==> config.mk <==
export PLATFORM = ihp-sg13g2
export DESIGN_NAME = alu_arbiter_flat
export DESIGN_NICKNAME = d
export VERILOG_FILES = /design/src/rtl/alu_arbiter_if.sv /design/src/rtl/alu_arbiter.sv /design/src/flat_wrapper.sv
export SDC_FILE = /design/constraint.sdc
export NUM_CORES = 1
export LEC_CHECK = 0
export BUFFER_PORTS_ARGS = -buffer_cell sg13g2_buf_1
export CORE_MARGIN = 17
export CORE_UTILIZATION = 50
export DETAILED_ROUTE_END_ITERATION = 6
export MAX_ROUTING_LAYER = Metal4
export PLACE_DENSITY = 0.77
export REMOVE_ABC_BUFFERS = 1
export SKIP_LAST_GASP = 1
export SLEW_MARGIN = 25
export SYNTH_ARGS = -nofsm -noshare
export SYNTH_HDL_FRONTEND = slang
export SYNTH_SLANG_ARGS = --single-unit
==> constraint.sdc <==
create_clock -name clk -period 1.62 [get_ports clk]
set_clock_uncertainty 0.2 [all_clocks]
set_input_delay 0.162 -clock clk [delete_from_list [all_inputs] [get_ports clk]]
set_output_delay 0.162 -clock clk [all_outputs]
set_load 0.05 [all_outputs]
==> src/rtl/alu_arbiter_if.sv <==
// Requester, shared-ALU and response signals for alu_arbiter.
// slave is the arbiter's view; master is the environment's view.
interface alu_arbiter_if #(
    parameter int unsigned WIDTH = 16
);
    logic             req0_valid;
    logic             req0_ready;
    logic [2:0]       req0_op;
    logic [WIDTH-1:0] req0_a;
    logic [WIDTH-1:0] req0_b;

    logic             req1_valid;
    logic             req1_ready;
    logic [2:0]       req1_op;
    logic [WIDTH-1:0] req1_a;
    logic [WIDTH-1:0] req1_b;

    logic [2:0]       alu_op;
    logic [WIDTH-1:0] alu_a;
    logic [WIDTH-1:0] alu_b;
    logic [WIDTH-1:0] alu_out;
    logic [WIDTH-1:0] alu_r15;
    logic             alu_of;

    logic             rsp_valid;
    logic             rsp_ready;
    logic             rsp_id;
    logic [WIDTH-1:0] rsp_out;
    logic [WIDTH-1:0] rsp_r15;
    logic             rsp_of;
    logic             rsp_err;
    logic [15:0]      ops_done;

    modport slave (
        input  req0_valid, req0_op, req0_a, req0_b,
        input  req1_valid, req1_op, req1_a, req1_b,
        input  alu_out, alu_r15, alu_of, rsp_ready,
        output req0_ready, req1_ready, alu_op, alu_a, alu_b,
        output rsp_valid, rsp_id, rsp_out, rsp_r15, rsp_of, rsp_err, ops_done
    );

    modport master (
        output req0_valid, req0_op, req0_a, req0_b,
        output req1_valid, req1_op, req1_a, req1_b,
        output alu_out, alu_r15, alu_of, rsp_ready,
        input  req0_ready, req1_ready, alu_op, alu_a, alu_b,
        input  rsp_valid, rsp_id, rsp_out, rsp_r15, rsp_of, rsp_err, ops_done
    );
endinterface

==> src/rtl/alu_arbiter.sv <==
// Two-requester arbiter in front of a shared multi-cycle ALU: alternating grant on ties,
// operands held for EXEC_CYCLES, result captured and offered on a valid/ready response.
module alu_arbiter #(
    parameter int unsigned WIDTH       = 16,
    parameter int unsigned EXEC_CYCLES = 1
) (
    input logic           clk,
    input logic           rst,
    alu_arbiter_if.slave  bus
);
    typedef enum logic [1:0] {StIdle, StExec, StResp} state_e;

    localparam logic [2:0] OpIllegal = 3'b111;
    localparam logic [3:0] CntInit   = 4'(EXEC_CYCLES - 1);

    state_e           state_q;
    logic             last_q;
    logic [3:0]       cnt_q;
    logic [2:0]       op_q;
    logic [WIDTH-1:0] a_q;
    logic [WIDTH-1:0] b_q;
    logic             id_q;
    logic             rsp_valid_q;
    logic             rsp_id_q;
    logic [WIDTH-1:0] rsp_out_q;
    logic [WIDTH-1:0] rsp_r15_q;
    logic             rsp_of_q;
    logic             rsp_err_q;
    logic [15:0]      ops_done_q;

    logic             grant_any;
    logic             grant_id;
    logic [2:0]       sel_op;
    logic [WIDTH-1:0] sel_a;
    logic [WIDTH-1:0] sel_b;

    // Ready is combinational so a requester that drops valid is never granted.
    always_comb begin
        grant_any = 1'b0;
        grant_id  = 1'b0;
        if (state_q == StIdle && !rst) begin
            if (bus.req0_valid && bus.req1_valid) begin
                grant_any = 1'b1;
                grant_id  = ~last_q;
            end else if (bus.req0_valid) begin
                grant_any = 1'b1;
            end else if (bus.req1_valid) begin
                grant_any = 1'b1;
                grant_id  = 1'b1;
            end
        end
        sel_op = grant_id ? bus.req1_op : bus.req0_op;
        sel_a  = grant_id ? bus.req1_a  : bus.req0_a;
        sel_b  = grant_id ? bus.req1_b  : bus.req0_b;
    end

    always_ff @(posedge clk) begin
        if (rst) begin
            state_q     <= StIdle;
            last_q      <= 1'b1;
            cnt_q       <= '0;
            op_q        <= '0;
            a_q         <= '0;
            b_q         <= '0;
            id_q        <= 1'b0;
            rsp_valid_q <= 1'b0;
            rsp_id_q    <= 1'b0;
            rsp_out_q   <= '0;
            rsp_r15_q   <= '0;
            rsp_of_q    <= 1'b0;
            rsp_err_q   <= 1'b0;
            ops_done_q  <= '0;
        end else begin
            case (state_q)
                StIdle: begin
                    if (grant_any) begin
                        last_q <= grant_id;
                        id_q   <= grant_id;
                        // Illegal ops never reach the ALU, so its inputs keep the last legal op.
                        if (sel_op == OpIllegal) begin
                            rsp_valid_q <= 1'b1;
                            rsp_id_q    <= grant_id;
                            rsp_out_q   <= '0;
                            rsp_r15_q   <= '0;
                            rsp_of_q    <= 1'b0;
                            rsp_err_q   <= 1'b1;
                            state_q     <= StResp;
                        end else begin
                            op_q    <= sel_op;
                            a_q     <= sel_a;
                            b_q     <= sel_b;
                            cnt_q   <= CntInit;
                            state_q <= StExec;
                        end
                    end
                end
                StExec: begin
                    if (cnt_q == '0) begin
                        rsp_valid_q <= 1'b1;
                        rsp_id_q    <= id_q;
                        rsp_out_q   <= bus.alu_out;
                        rsp_r15_q   <= bus.alu_r15;
                        rsp_of_q    <= bus.alu_of;
                        rsp_err_q   <= 1'b0;
                        state_q     <= StResp;
                    end else begin
                        cnt_q <= cnt_q - 4'd1;
                    end
                end
                StResp: begin
                    if (bus.rsp_ready) begin
                        rsp_valid_q <= 1'b0;
                        ops_done_q  <= ops_done_q + 16'd1;
                        state_q     <= StIdle;
                    end
                end
                default: state_q <= StIdle;
            endcase
        end
    end

    assign bus.req0_ready = grant_any && !grant_id;
    assign bus.req1_ready = grant_any && grant_id;
    assign bus.alu_op     = op_q;
    assign bus.alu_a      = a_q;
    assign bus.alu_b      = b_q;
    assign bus.rsp_valid  = rsp_valid_q;
    assign bus.rsp_id     = rsp_id_q;
    assign bus.rsp_out    = rsp_out_q;
    assign bus.rsp_r15    = rsp_r15_q;
    assign bus.rsp_of     = rsp_of_q;
    assign bus.rsp_err    = rsp_err_q;
    assign bus.ops_done   = ops_done_q;
endmodule
==> src/flat_wrapper.sv <==
// flat-port wrapper written by rule: the top's interface ports become plain ports
module alu_arbiter_flat 
#(
    parameter int unsigned WIDTH       = 16,
    parameter int unsigned EXEC_CYCLES = 1
)
  (clk, rst, bus_req0_valid, bus_req0_op, bus_req0_a, bus_req0_b, bus_req1_valid, bus_req1_op, bus_req1_a, bus_req1_b, bus_alu_out, bus_alu_r15, bus_alu_of, bus_rsp_ready, bus_req0_ready, bus_req1_ready, bus_alu_op, bus_alu_a, bus_alu_b, bus_rsp_valid, bus_rsp_id, bus_rsp_out, bus_rsp_r15, bus_rsp_of, bus_rsp_err, bus_ops_done);
  alu_arbiter_if #(.WIDTH(WIDTH)) bus_i ();
  input logic clk;
  input logic rst;
  input wire logic [$bits(bus_i.req0_valid)-1:0] bus_req0_valid;
  input wire logic [$bits(bus_i.req0_op)-1:0] bus_req0_op;
  input wire logic [$bits(bus_i.req0_a)-1:0] bus_req0_a;
  input wire logic [$bits(bus_i.req0_b)-1:0] bus_req0_b;
  input wire logic [$bits(bus_i.req1_valid)-1:0] bus_req1_valid;
  input wire logic [$bits(bus_i.req1_op)-1:0] bus_req1_op;
  input wire logic [$bits(bus_i.req1_a)-1:0] bus_req1_a;
  input wire logic [$bits(bus_i.req1_b)-1:0] bus_req1_b;
  input wire logic [$bits(bus_i.alu_out)-1:0] bus_alu_out;
  input wire logic [$bits(bus_i.alu_r15)-1:0] bus_alu_r15;
  input wire logic [$bits(bus_i.alu_of)-1:0] bus_alu_of;
  input wire logic [$bits(bus_i.rsp_ready)-1:0] bus_rsp_ready;
  output wire logic [$bits(bus_i.req0_ready)-1:0] bus_req0_ready;
  output wire logic [$bits(bus_i.req1_ready)-1:0] bus_req1_ready;
  output wire logic [$bits(bus_i.alu_op)-1:0] bus_alu_op;
  output wire logic [$bits(bus_i.alu_a)-1:0] bus_alu_a;
  output wire logic [$bits(bus_i.alu_b)-1:0] bus_alu_b;
  output wire logic [$bits(bus_i.rsp_valid)-1:0] bus_rsp_valid;
  output wire logic [$bits(bus_i.rsp_id)-1:0] bus_rsp_id;
  output wire logic [$bits(bus_i.rsp_out)-1:0] bus_rsp_out;
  output wire logic [$bits(bus_i.rsp_r15)-1:0] bus_rsp_r15;
  output wire logic [$bits(bus_i.rsp_of)-1:0] bus_rsp_of;
  output wire logic [$bits(bus_i.rsp_err)-1:0] bus_rsp_err;
  output wire logic [$bits(bus_i.ops_done)-1:0] bus_ops_done;
  assign bus_i.req0_valid = bus_req0_valid;
  assign bus_i.req0_op = bus_req0_op;
  assign bus_i.req0_a = bus_req0_a;
  assign bus_i.req0_b = bus_req0_b;
  assign bus_i.req1_valid = bus_req1_valid;
  assign bus_i.req1_op = bus_req1_op;
  assign bus_i.req1_a = bus_req1_a;
  assign bus_i.req1_b = bus_req1_b;
  assign bus_i.alu_out = bus_alu_out;
  assign bus_i.alu_r15 = bus_alu_r15;
  assign bus_i.alu_of = bus_alu_of;
  assign bus_i.rsp_ready = bus_rsp_ready;
  assign bus_req0_ready = bus_i.req0_ready;
  assign bus_req1_ready = bus_i.req1_ready;
  assign bus_alu_op = bus_i.alu_op;
  assign bus_alu_a = bus_i.alu_a;
  assign bus_alu_b = bus_i.alu_b;
  assign bus_rsp_valid = bus_i.rsp_valid;
  assign bus_rsp_id = bus_i.rsp_id;
  assign bus_rsp_out = bus_i.rsp_out;
  assign bus_rsp_r15 = bus_i.rsp_r15;
  assign bus_rsp_of = bus_i.rsp_of;
  assign bus_rsp_err = bus_i.rsp_err;
  assign bus_ops_done = bus_i.ops_done;
  alu_arbiter #(.WIDTH(WIDTH), .EXEC_CYCLES(EXEC_CYCLES)) u_core (.clk(clk), .rst(rst), .bus(bus_i));
endmodule
After elaboration in Yosys (flattened, before gate mapping):

Index checks and enable logic that the tools add are counted.

* $add $sub $neg: 2
* divide/modulo/power cells: 0
* mux-type cells: 40
* reductions and logical operators: 17
* eq/ne operators: 9
* order comparisons: 0
* bitwise gates (word level): 2
* multiply operators: 0
* shift-type cells: 0

Operators by type and width (number)
* $mux W16: 6
* $pmux W16 S2: 2
* $mux W1: 18
* $add A16 B1 Y16 const B: 1
* $mux W4: 3
* $mux W2: 4
* $ne A2 B2 Y1 const B: 4
* $pmux W4 S2: 1
* $reduce_and A4 Y1: 2
* $pmux W1 S2: 3
* $pmux W2 S3: 1
* $reduce_and A3 Y1: 2
* $reduce_and A5 Y1: 1
* $logic_and A1 B1 Y1: 4
* $logic_not A4 Y1: 1
* $ne A2 B1 Y1 const B: 2
* $reduce_and A2 Y1: 2
* $sub A4 B1 Y4 const B: 1
* $eq A3 B3 Y1 const B: 1
* $mux W3: 1
* $pmux W1 S3: 1
* $reduce_bool A3 Y1: 1
* $eq A2 B1 Y1 const B: 1
* $eq A2 B2 Y1 const B: 1
* 4 further kinds: 6

* memories: 0
* output and inout bits: 89
* latch bits: 0
* ROM bits: 0
* bits in registers: 95
* RAM bits: 0

Depth between registers and ports, before layout:

Gate-level depths: netlist of run 1.

* depth in word-level cells: 9
* gate-level depth with buffers: 10
* depth with buffers taken out: 5

Worst setup path before layout of run 1:

Ideal clock, no wire load.

* path type: register -> register
* start point: register u_core.ops_done_q[1], in the netlist u_core.bus.ops_done[1]
* end point: register u_core.ops_done_q[15], in the netlist u_core.bus.ops_done[15]
* cell stages (with the launch flop): 7
* arrival time: 1.144 ns
* setup slack: 0.149 ns
* setup time: 0.126 ns
* period minus slack after synthesis: 1.471 ns
* data required time: 1.294 ns
* cells stage by stage: dfrbpq_1 -> nand3_1 -> nor4_1 -> buf_2 -> nand4_1 -> or3_1 -> a21oi_1

* word-level cells in the longest chain between the ends: 1

RTL lines
* from (decl): line alu_arbiter.sv:29 `logic [15:0] ops_done_q;`
* from (signal assigned): line alu_arbiter.sv:113 `ops_done_q <= ops_done_q + 16'd1;`
* $add A16 B1 Y16: line alu_arbiter.sv:113

No other way between the ends.
A chain may end at the register's enable or synchronous reset.

Final worst setup path of run 1:

* start point: input port bus_req1_valid
* end point: register u_core.a_q[7], in the netlist u_core.bus.alu_a[7]

* word-level cells in the longest chain between the ends: 8
* elaborated cells on any way between the ends: 13
* classes of those cells: eq/ne: 1; mux: 9; bitwise: 1; reduce/logical: 2

RTL lines
* from (decl): line flat_wrapper.sv:15 `input wire logic [$bits(bus_i.req1_valid)-1:0] bus_req1_valid;`
* $mux W1: line alu_arbiter.sv:47 `end else if (bus.req1_valid) begin`
* $mux W1: line alu_arbiter.sv:45 `end else if (bus.req0_valid) begin`
* $mux W1: line alu_arbiter.sv:42 `if (bus.req0_valid && bus.req1_valid) begin`
* $mux W1: line alu_arbiter.sv:41 `if (state_q == StIdle && !rst) begin`
* $mux W3: line alu_arbiter.sv:52 `sel_op = grant_id ? bus.req1_op : bus.req0_op;`
* $eq A3 B3 Y1: line alu_arbiter.sv:80 `if (sel_op == OpIllegal) begin`
* $not A1 Y1 (no source line)
* $reduce_and A3 Y1 (no source line)
* to (signal assigned): line alu_arbiter.sv:90 `a_q <= sel_a;`
* to (decl): line alu_arbiter.sv:20 `logic [WIDTH-1:0] a_q;`

Several ways; a longest one is shown, not always the timed one.

==> results of run 1 <==
==> sequential cells by signal, indices dropped and copies added (netlist names), 2 cells and up <==
signal,count
u_core.cnt_q,4
u_core.bus.ops_done,16
u_core.bus.alu_b,16
u_core.bus.alu_a,16
u_core.bus.rsp_r15,16
u_core.bus.alu_op,3
u_core.bus.rsp_out,16
u_core.state_q,2
==> path summary, 6_finish.rpt <==
| check | startpoint | end | slack (ps) | cells after the start |
|---|---|---|---|---|
| setup reg to reg | u_core.state_q[1] | u_core.bus.alu_a[7] | 10 | 8 |
| hold reg to reg | u_core.bus.rsp_r15[14] | u_core.bus.rsp_r15[14] | 100 | 2 |
| hold / removal | rst | u_core.bus.alu_b[5] | 60 | 3 |
| setup / recovery | bus_req1_valid | u_core.bus.alu_a[7] | -10 | 9 |
==> worst max-delay path, stage by stage <==
cell and delay [ps]:
dlygate4sd3_1 380, buf_1 130, nand3_1 140, buf_1 120, mux2_1 170, buf_2 150
buf_1 150, nor3_1 70, nor3_1 130
==> per-stage QoR <==
stage | cell area, um^2 | utilization [%] | power [mW] | setup TNS, ps | instances
after CTS | 13200 | 78.1 | 5.65 | -76.2 | 944
after global placement | 11100 | 65.4 | 4.17 | 0 | 818
final | 13400 | 79.0 | 5.72 | -33.2 | 948
after floorplan | 9030 | - | 3.91 | -114780 | 553
after detailed placement | 11100 | 65.5 | 4.20 | -819 | 820
after global routing | 13400 | 79.0 | 5.90 | -264 | 948
==> power breakdown <==
part	switching [mW]	total, mW	internal [mW]
Clock	0.567	1.31	0.746
Sequential	0.0531	3.40	3.34
Combinational	0.605	1.01	0.406
Total	1.22	5.72	4.50
==> routing by layer <==
| layer | vias to the layer above | GRT usage (%) | part of all wire, % |
|---|---|---|---|
| Metal1 | 2590 | - | - |
| Metal2 | 2590 | 34.3 | 50 |
| Metal3 | 346 | 18.7 | 41 |
| Metal4 | 0 | 1.40 | 8.9 |
| Metal5 | - | - | 0 |
==> Yosys cell counts <==
master	instances	share of area, %
buf_4	4	0.66
nand3_1	10	1.0
nand4_1	4	0.50
nor4_1	2	0.25
and2_1	5	0.52
nor3_1	67	6.9
nor2_1	25	2.1
dfrbpq_1	95	53
nor3_2	1	0.19
o21ai_1	8	0.83
and3_1	2	0.29
a21oi_2	30	5.0
nand2_1	78	6.5
a21o_1	1	0.14
a22oi_1	1	0.12
or3_1	1	0.14
a221oi_1	3	0.50
buf_1	27	2.2
tiehi	1	0.083
a21oi_1	48	5.0
mux2_1	34	7.0
or2_1	1	0.10
nand3b_1	2	0.29
nor2b_1	4	0.41
buf_2	11	1.1
xnor2_1	6	0.99
nand2b_1	9	0.93
buf_8	3	0.81
and4_1	1	0.17
xor2_1	9	1.5
inv_1	11	0.68
==> layout make-up <==
cell class	count	area, um^2
clock inverter	1	5.44
timing repair buffer	377	3920
fill	621	3570
sequential	95	4660
multi-input combinational	352	3670
clock buffer	17	392
tie	95	689
inverter	11	61.7
==> kinds of logic (layout without fill, tap and decap cells) <==
kind of cell / count (synthesis) / count (layout) / synth area share, %
AO/OA/AOI/OAI: 91 / 91 / 11.5
XOR/XNOR: 15 / 15 / 2.48
buffers and inverters: 56 / 406 / 5.52
flip-flops: 95 / 95 / 53.1
multiplexers: 34 / 34 / 7.03
other: 1 / 95 / 0.0828
AND/OR/NAND/NOR: 212 / 212 / 20.3
==> timing repair <==
| item | in CTS | in global routing |
|---|---|---|
| hold buffers | 105 | 0 |
| pin swaps | 2 | 2 |
| resized for setup | 5 | 24 |
| endpoints found under the hold margin | 70 | 0 |
| setup buffers | 1 | 4 |
| endpoints found under the setup margin | 7 | 50 |
==> flow_summary_export.csv, run 1 <==
group,metric,value,unit
clocking,cts_buffers,17,
worst_setup_path,worstPathMaxFanout,8,
route,drt_iter0_drc,454,
floorplan,n_tap_cell,0,
worst_setup_path,required,1600,ps
logic_synthesis,syn_avg_cell_area,17.4,um^2
route,drc,0,
worst_setup_path,crit_path_end_kind,"flop",
route,dr.pass1.iters,5,
floorplan,die_y,166,um
route,ant_nets,0,
run_status,violations,"fanout limit, setup timing",
clocking,insertion_delay,330,ps
logic_synthesis,seq_area_frac_synth,53.1,%
final_layout,num_antenna_cells,0,
floorplan,num_rows,34,
sta,period_minus_slack,1630,ps
floorplan,start_util,51.7,%
sta,slew_headroom,89.0,%
logic_synthesis,ys_ff_latch,95,
clocking,cts_tree,"done",
floorplan,io_pins,197,
global_routing,grt_max_degree,17,
floorplan,core-area,17000,um^2
floorplan,die_x,166,um
final_layout,nNetsFinal,1057,
logic_synthesis,syn_area,8770,um^2
route,wl_per_cell,29.1,um
place,place_ws,-75.7,ps
sta,min_period_over_period,101,%
global_routing,grt_pass1_wl,40800,um
logic_synthesis,postSynthCellCount,504,
route,vias,5526,
worst_setup_path,worstSetupPathType,"input pin to flop",
sta,finalSetupViolCount,4,
worst_hold_path,hold_class,"input pin to flop",
pwr,irDropWorstVdd,6.18,mV
flow_run,maxCapViolations,0,
route,routed-wl-metal4,2460,um
logic_synthesis,netlist-cell-type-count,31,
pwr,p_leak,342,nW
sta,report.final.hold_viol_count,0,
floorplan,die_area,27700,um^2
route,wl_metal2,13700,um
worst_setup_path,worstSetupStartpointType,"input pin",
sta,setup_ws,-13.3,ps
route,drt-vias-per-instance,5.83,
logic_synthesis,synth_warnings,1,
final_layout,drive_above_1_share,9.28,%
place,io_buffers,196,
clocking,cts_root_buffer,"buf_4",
sta,worstMarginPinSlew,276,ps
global_routing,gr-total-overflow,0,
final_layout,final_cell_mix,"buf_1 (242), dlygate4sd3_1 (105), tiehi (95)",
global_routing,grtUsageTotal,18.2,%
sta,drv_fanout,1,
clocking,clockBufferDepth,2,
route,drt_wl_total,27600,um
clocking,cts.sinks,95,
worst_setup_path,cp.arrival,1620,ps
sta,whs,64.1,ps
run_status,status,"finished, violations left",
clocking,h-tree-depth,4,
final_layout,syn_to_final_growth,52.8,%
pwr,power_density,427,nW/um^2
sta,maxSlewViolCount,0,
route,metal3_length,11400,um
sta,rsz0062_at_grt,"true",
sta,fmax,612,MHz
place,gp_congestion,0.764,
global_routing,antenna_found_initial,0,
global_routing,grt_pass1_vias,5497,
clocking,path_clk_slew,40,ps
final_layout,layout_commonest_cell,"buf_1",
place,dp_hpwl,16900,um
(Power assumes the default switching activity.)
==> run 2: changes to the inputs <==
GPL_TIMING_DRIVEN = 0   (was unset)
==> run 2 against run 1 <==
Effect of this change:
- the run still ends with fanout limit, setup timing unresolved
- wire length up 12%
- register-to-register slack worse by 150 ps
- via count increased by 5.1%
- largest cell class unchanged
- highest routed layer unchanged
- die area unchanged
- sequential power is essentially flat
==> flow_summary_export.csv, run 2 (synthesis gave the netlist of run 1 again) <==
group,metric,value,unit
sta,slew_headroom,89.2,%
pwr,irDropWorstVdd,6.49,mV
route,drc,0,
clocking,clockBufferDepth,2,
sta,whs,60.9,ps
sta,finalSetupViolCount,62,
floorplan,num_rows,34,
route,dr.pass1.iters,7,
place,place_ws,-1160,ps
route,drt_iter0_drc,605,
flow_run,maxCapViolations,0,
worst_setup_path,worstPathCellList,"nor3_2 > nand3_1 > buf_2 > buf_8 > buf_8 > mux2_2 > buf_8 > buf_8 > a21oi_1 > nor3_1",
sta,rsz0062_at_grt,"true",
worst_setup_path,crit_path_max_incr_delay,200,ps
route,vias,5808,
worst_setup_path,required,1600,ps
sta,setup_ws,-143,ps
global_routing,grtUsageTotal,18.9,%
worst_setup_path,cp.arrival,1740,ps
final_layout,drive_above_1_share,16.7,%
place,placed_area,10900,um^2
sta,maxSlewViolCount,0,
global_routing,grt_pass1_wl,42200,um
final_layout,num_antenna_cells,0,
floorplan,n_tap_cell,0,
sta,worstMarginPinSlew,270,ps
place,gp_congestion,0.767,
worst_setup_path,worstSetupStartpointType,"flop",
clocking,h-tree-depth,4,
place,io_buffers,196,
sta,drv_fanout,1,
sta,min_period_over_period,109,%
global_routing,antenna_found_initial,0,
sta,period_minus_slack,1760,ps
final_layout,nNetsFinal,1065,
pwr,power_density,418,nW/um^2
floorplan,die_y,166,um
route,metal3_length,12300,um
final_layout,syn_to_final_growth,60.4,%
run_status,violations,"fanout limit, setup timing",
final_layout,stdcell_area,14100,um^2
clocking,cts_root_buffer,"buf_4",
clocking,cts_buffers,17,
floorplan,start_util,51.7,%
clocking,path_clk_slew,30,ps
route,highest_layer,"Metal4",
worst_setup_path,crit_path_end_kind,"flop",
worst_setup_path,worstPathMaxFanout,8,
worst_setup_path,worstSetupPathType,"flop to flop",
floorplan,io_pins,197,
run_status,status,"finished, violations left",
sta,tns,-2660,ps
sta,fmax,567,MHz
route,ant_nets,0,
global_routing,grt_max_degree,17,
route,wl_per_cell,32.3,um
route,wl_metal2,14600,um
final_layout,layout_commonest_cell,"buf_1",
floorplan,die_area,27700,um^2
pwr,p_leak,320,nW
sta,report.final.hold_viol_count,0,
floorplan,core-area,17000,um^2
clocking,cts.sinks,95,
global_routing,gr-total-overflow,0,
route,drt-vias-per-instance,6.08,
global_routing,grt_pass1_vias,5677,
floorplan,die_x,166,um
route,drt_wl_total,30900,um
clocking,insertion_delay,330,ps
place,dp_hpwl,16900,um
worst_hold_path,hold_class,"input pin to flop",
route,routed-wl-metal4,4000,um
worst_setup_path,path_common_cell,"buf_8",
worst_setup_path,slowest_stage,"dfrbpq_2",
clocking,cts_tree,"done",
final_layout,final_cell_mix,"buf_1 (236), dlygate4sd3_1 (107), tiehi (95)",
run 2: cell types whose count changed in the layout (fill, tap and decap cells not counted), sizes merged:
| cell | delta |
|---|---|
| buf | +6 |
| dlygate4sd3 | +2 |
run 2: through the flow:
| step | instances | util [%] | power (mW) |
|---|---|---|---|
| 6_report | 956 | 82.9 | 5.88 |
| 3_3_place_gp | 749 | 61.6 | 4.13 |
| 4_1_cts | 944 | 78.3 | 5.67 |
| 5_1_grt | 956 | 82.9 | 6.04 |
| 2_1_floorplan | 553 | - | 3.91 |
| 3_5_place_dp | 813 | 64.3 | 4.17 |
run 2: layout make-up:
type	count	area (um^2)
Tie cell	95	689
Clock buffer	17	392
Sequential cell	95	4660
Timing Repair Buffer	385	4200
Multi-Input combinational cell	352	4070
Clock inverter	1	5.44
Inverter	11	59.9
Fill cell	534	2900
run 2: timing repair:
item	CTS	global route
resized for setup	48	105
setup buffers	13	14
hold endpoints to repair	72	0
endpoints found under the setup margin	87	75
hold buffers	107	0
pin swaps	3	28
cloned	0	0
run 2: critical path, delay by kind of cell (launching register included):
family          cells  cell delay, ps
flops               1             200
buf+inv             5             470
simple gates        3             440
compound gates      1             100
mux                 1             180
run 2: path summary, 6_finish.rpt:
kind / from / end / slack (ps) / cells past startpoint
hold / removal: rst / u_core.state_q[1] / 60 / 4
hold reg to reg: u_core.bus.alu_b[11] / u_core.bus.alu_b[11] / 90 / 2
setup reg to reg: u_core.state_q[1] / u_core.bus.alu_a[14] / -140 / 10
setup / recovery: u_core.state_q[1] / u_core.bus.alu_a[14] / -140 / 10
run 2: layer usage:
layer   global-route usage (%)  vias up
Metal1                       -     2606
Metal2                    35.7     2738
Metal3                    19.3      464
Metal4                    1.46        0
Metal5                       -        -
run 2: report_power, final:
group	internal [mW]	total, mW	switching, mW
registers	3.34	3.40	0.0587
logic	0.455	1.13	0.677
clock network	0.747	1.35	0.602
==> run 3: changes to the inputs <==
ABC_AREA = 1   (was unset)
PLACE_DENSITY = 0.78   (was 0.77)
==> run 3 against run 2 <==
Effect of this change:
- the run still ends with fanout limit, setup timing unresolved
- clock-buffer cell count is the same
- first-iteration DRC count is 6.1% lower
- synthesized cell count is 1.4% lower
- fmax shrank 6.2%
- global-route usage up 0.52 points
- synthesized area down 7.7%
- cell count increased by 2.8%
- hold slack got worse by 34 ps
- highest routed layer unchanged
- register-to-register slack worse by 120 ps
- critical endpoint is now u_core.bus.alu_b[6]
- flip-flop and latch count did not move
- wire length is 4.3% lower
==> flow_summary_export.csv, run 3 <==
group,metric,value,unit
sta,slew_headroom,88.6,%
clocking,path_clk_slew,40,ps
sta,tns,-13650,ps
logic_synthesis,yosys.area.top_type_share,57.5,%
run_status,violations,"fanout limit, setup timing",
place,dp_hpwl,15800,um
pwr,irDropWorstVdd,7.43,mV
worst_setup_path,slowest_stage,"dfrbpq_2",
pwr,comb_power_share,24.9,%
logic_synthesis,synth.area.top_cells,"dfrbpq_1 (58%), a21oi_1 (12%), nand2_1 (7.3%), o21ai_1 (5.3%), nor2b_1 (4.1%)",
worst_setup_path,r2r-start,"u_core.state_q[1]",
final_layout,drive_above_1_share,14.2,%
worst_hold_path,hold_class,"input pin to flop",
logic_synthesis,syn_avg_cell_area,16.3,um^2
worst_setup_path,worstSetupPathType,"flop to flop",
worst_setup_path,cp.arrival,1880,ps
floorplan,die_x,161,um
global_routing,gr-total-overflow,0,
sta,rsz0062_at_grt,"true",
clocking,cts_tree,"done",
clocking,cts.sinks,95,
pwr,p_clk_share,20.6,%
clocking,h-tree-depth,4,
floorplan,core-area,15800,um^2
sta,report.final.hold_viol_count,0,
logic_synthesis,postSynthCellCount,497,
route,drt_iter0_drc,568,
clocking,insertion_delay,330,ps
pwr,seq_power_share,54.5,%
route,routed-wl-metal4,3740,um
final_layout,nNetsFinal,1092,
worst_setup_path,worstSetupStartpointType,"flop",
logic_synthesis,synthFlopType,"dfrbpq_1",
logic_synthesis,yosys.cell_count.top_type,"a21oi_1",
worst_setup_path,required,1620,ps
sta,drv_fanout,1,
global_routing,grtUsageTotal,19.4,%
route,dr.pass1.iters,5,
route,wl_per_cell,30.1,um
logic_synthesis,synth_xor_area_share,0.179,%
logic_synthesis,synth_compound_area_share,17.2,%
pwr,p_sw,1.63,mW
worst_setup_path,worstPathCellList,"nor2_2 > nand2_2 > nor2b_2 > buf_8 > buf_16 > buf_16 > mux2_1 > nand3_1 > nand2_2 > inv_4 > buf_8 > buf_16 > buf_8 > o21ai_1 > a21oi_1",
route,vias,5758,
logic_synthesis,syn_area,8090,um^2
sta,fmax,532,MHz
route,drt-vias-per-instance,5.86,
worst_setup_path,cp_num_buf_inv,7,
route,ant_nets,0,
floorplan,n_tap_cell,0,
global_routing,grt_max_degree,17,
final_layout,finish.utilization,86.9,%
route,drc,0,
sta,setup_ws,-260,ps
sta,whs,26.5,ps
clocking,clockBufferDepth,2,
floorplan,num_rows,33,
route,wl_metal2,15500,um
pwr,p_leak,276,nW
route,drt_wl_total,29600,um
route,metal3_length,10400,um
pwr,internal_power,4.89,mW
place,io_buffers,196,
logic_synthesis,netlist-cell-type-count,27,
logic_synthesis,ys_ff_latch,95,
floorplan,die_y,161,um
floorplan,die_area,26000,um^2
clocking,cts_buffers,17,
logic_synthesis,seq_area_frac_synth,57.5,%
final_layout,final_cell_mix,"buf_1 (269), dlygate4sd3_1 (102), tiehi (95)",
floorplan,io_pins,197,
global_routing,antenna_found_initial,0,
worst_setup_path,cp_top_family,"buffers and inverters",
pwr,power_density,475,nW/um^2
sta,maxSlewViolCount,0,
global_routing,grt_pass1_wl,40500,um
run_status,status,"finished, violations left",
sta,min_period_over_period,116,%
sta,worstMarginPinSlew,286,ps
final_layout,syn_to_final_growth,69.8,%
pwr,p_sw_share,25.0,%
final_layout,layout_commonest_cell,"buf_1",
final_layout,nFillCells,440,
floorplan,start_util,51.2,%
worst_setup_path,crit_path_max_incr_delay,190,ps
logic_synthesis,ys_top_cells_by_count,"a21oi_1 (105), dfrbpq_1 (95), nand2_1 (81), o21ai_1 (47), nor2b_1 (37)",
worst_setup_path,crit_path_end_kind,"flop",
pwr,power.total,6.53,mW
logic_synthesis,synth-simple-area-share,19.4,%
logic_synthesis,synth_top_area_cell,"dfrbpq_1",
worst_setup_path,worstPathMaxFanout,8,
place,gp_congestion,0.747,
sta,period_minus_slack,1880,ps
worst_hold_path,hp-start,"rst",
sta,finalSetupViolCount,81,
global_routing,grt_pass1_vias,5426,
logic_synthesis,synthMuxAreaShare,0.449,%
worst_setup_path,crit_start,"u_core.state_q[1]",
logic_synthesis,synth_warnings,1,
logic_synthesis,synth_comb_area_leader,"simple AND/OR/NAND/NOR gates",
clocking,cts_root_buffer,"buf_4",
flow_run,maxCapViolations,0,
final_layout,num_antenna_cells,0,
run 3: metal layers:
metal   share of wire (%)  global-route usage, %
Metal5                  0                      -
Metal4                 13                   2.16
Metal3                 35                   17.4
Metal2                 52                   39.2
run 3: final timing paths:
kind | to | slack [ps] | depth (start not counted)
worst max register to register | u_core.bus.alu_b[6] | -260 | 15
worst min-delay path | u_core.state_q[0] | 30 | 3
worst max-delay path | u_core.bus.alu_b[6] | -260 | 15
worst min register to register | u_core.bus.rsp_r15[5] | 100 | 2
run 3: layout make-up:
type / instances / area [um^2] / share of cell area, %
inverters: 25 / 154 / 1.12
flip-flops and latches: 95 / 4660 / 33.9
multi-input cells: 345 / 3340 / 24.3
clock buffers: 17 / 392 / 2.85
repair buffers: 405 / 4490 / 32.7
clock inverters: 1 / 5.44 / 0.0396
tie cells: 95 / 689 / 5.02
run 3: cell families (layout without fill, tap and decap cells):
logic type,after synthesis,after routing
and+or+nand+nor,189,189
other,1,95
muxes,2,2
buffers and inverters,56,448
xor gates and xnor gates,1,1
DFF,95,95
AOI/OAI and AO/OA,153,153
run 3: repair_timing:
action / CTS / global route
pin swaps: 24 / 41
hold buffers: 103 / 0
setup endpoints to repair: 84 / 85
endpoints found under the hold margin: 68 / 0
setup buffers: 46 / 27
gates resized for setup: 104 / 60
run 3: power by group through the flow:
stage	logic, mW	registers, mW	clock network, mW
after CTS	1.37	3.53	1.35
after global routing	1.72	3.56	1.44
after global placement	0.906	3.55	0
final	1.63	3.55	1.34
after detailed placement	0.976	3.56	0
after floorplan	0.351	3.84	0
run 3: through the flow:
step,cells,setup slack [ps],instance area (um^2)
3_5_place_dp,810,-1170,10300
6_report,983,-260,13700
2_1_floorplan,560,-1290,8500
4_1_cts,969,-137,13200
5_1_grt,983,-338,13700
3_3_place_gp,756,-2940,9920
run 3: tightest hold or removal path, stage by stage:
cell,delay (ps)
buf_2,110
buf_1,190
nor2_1,70
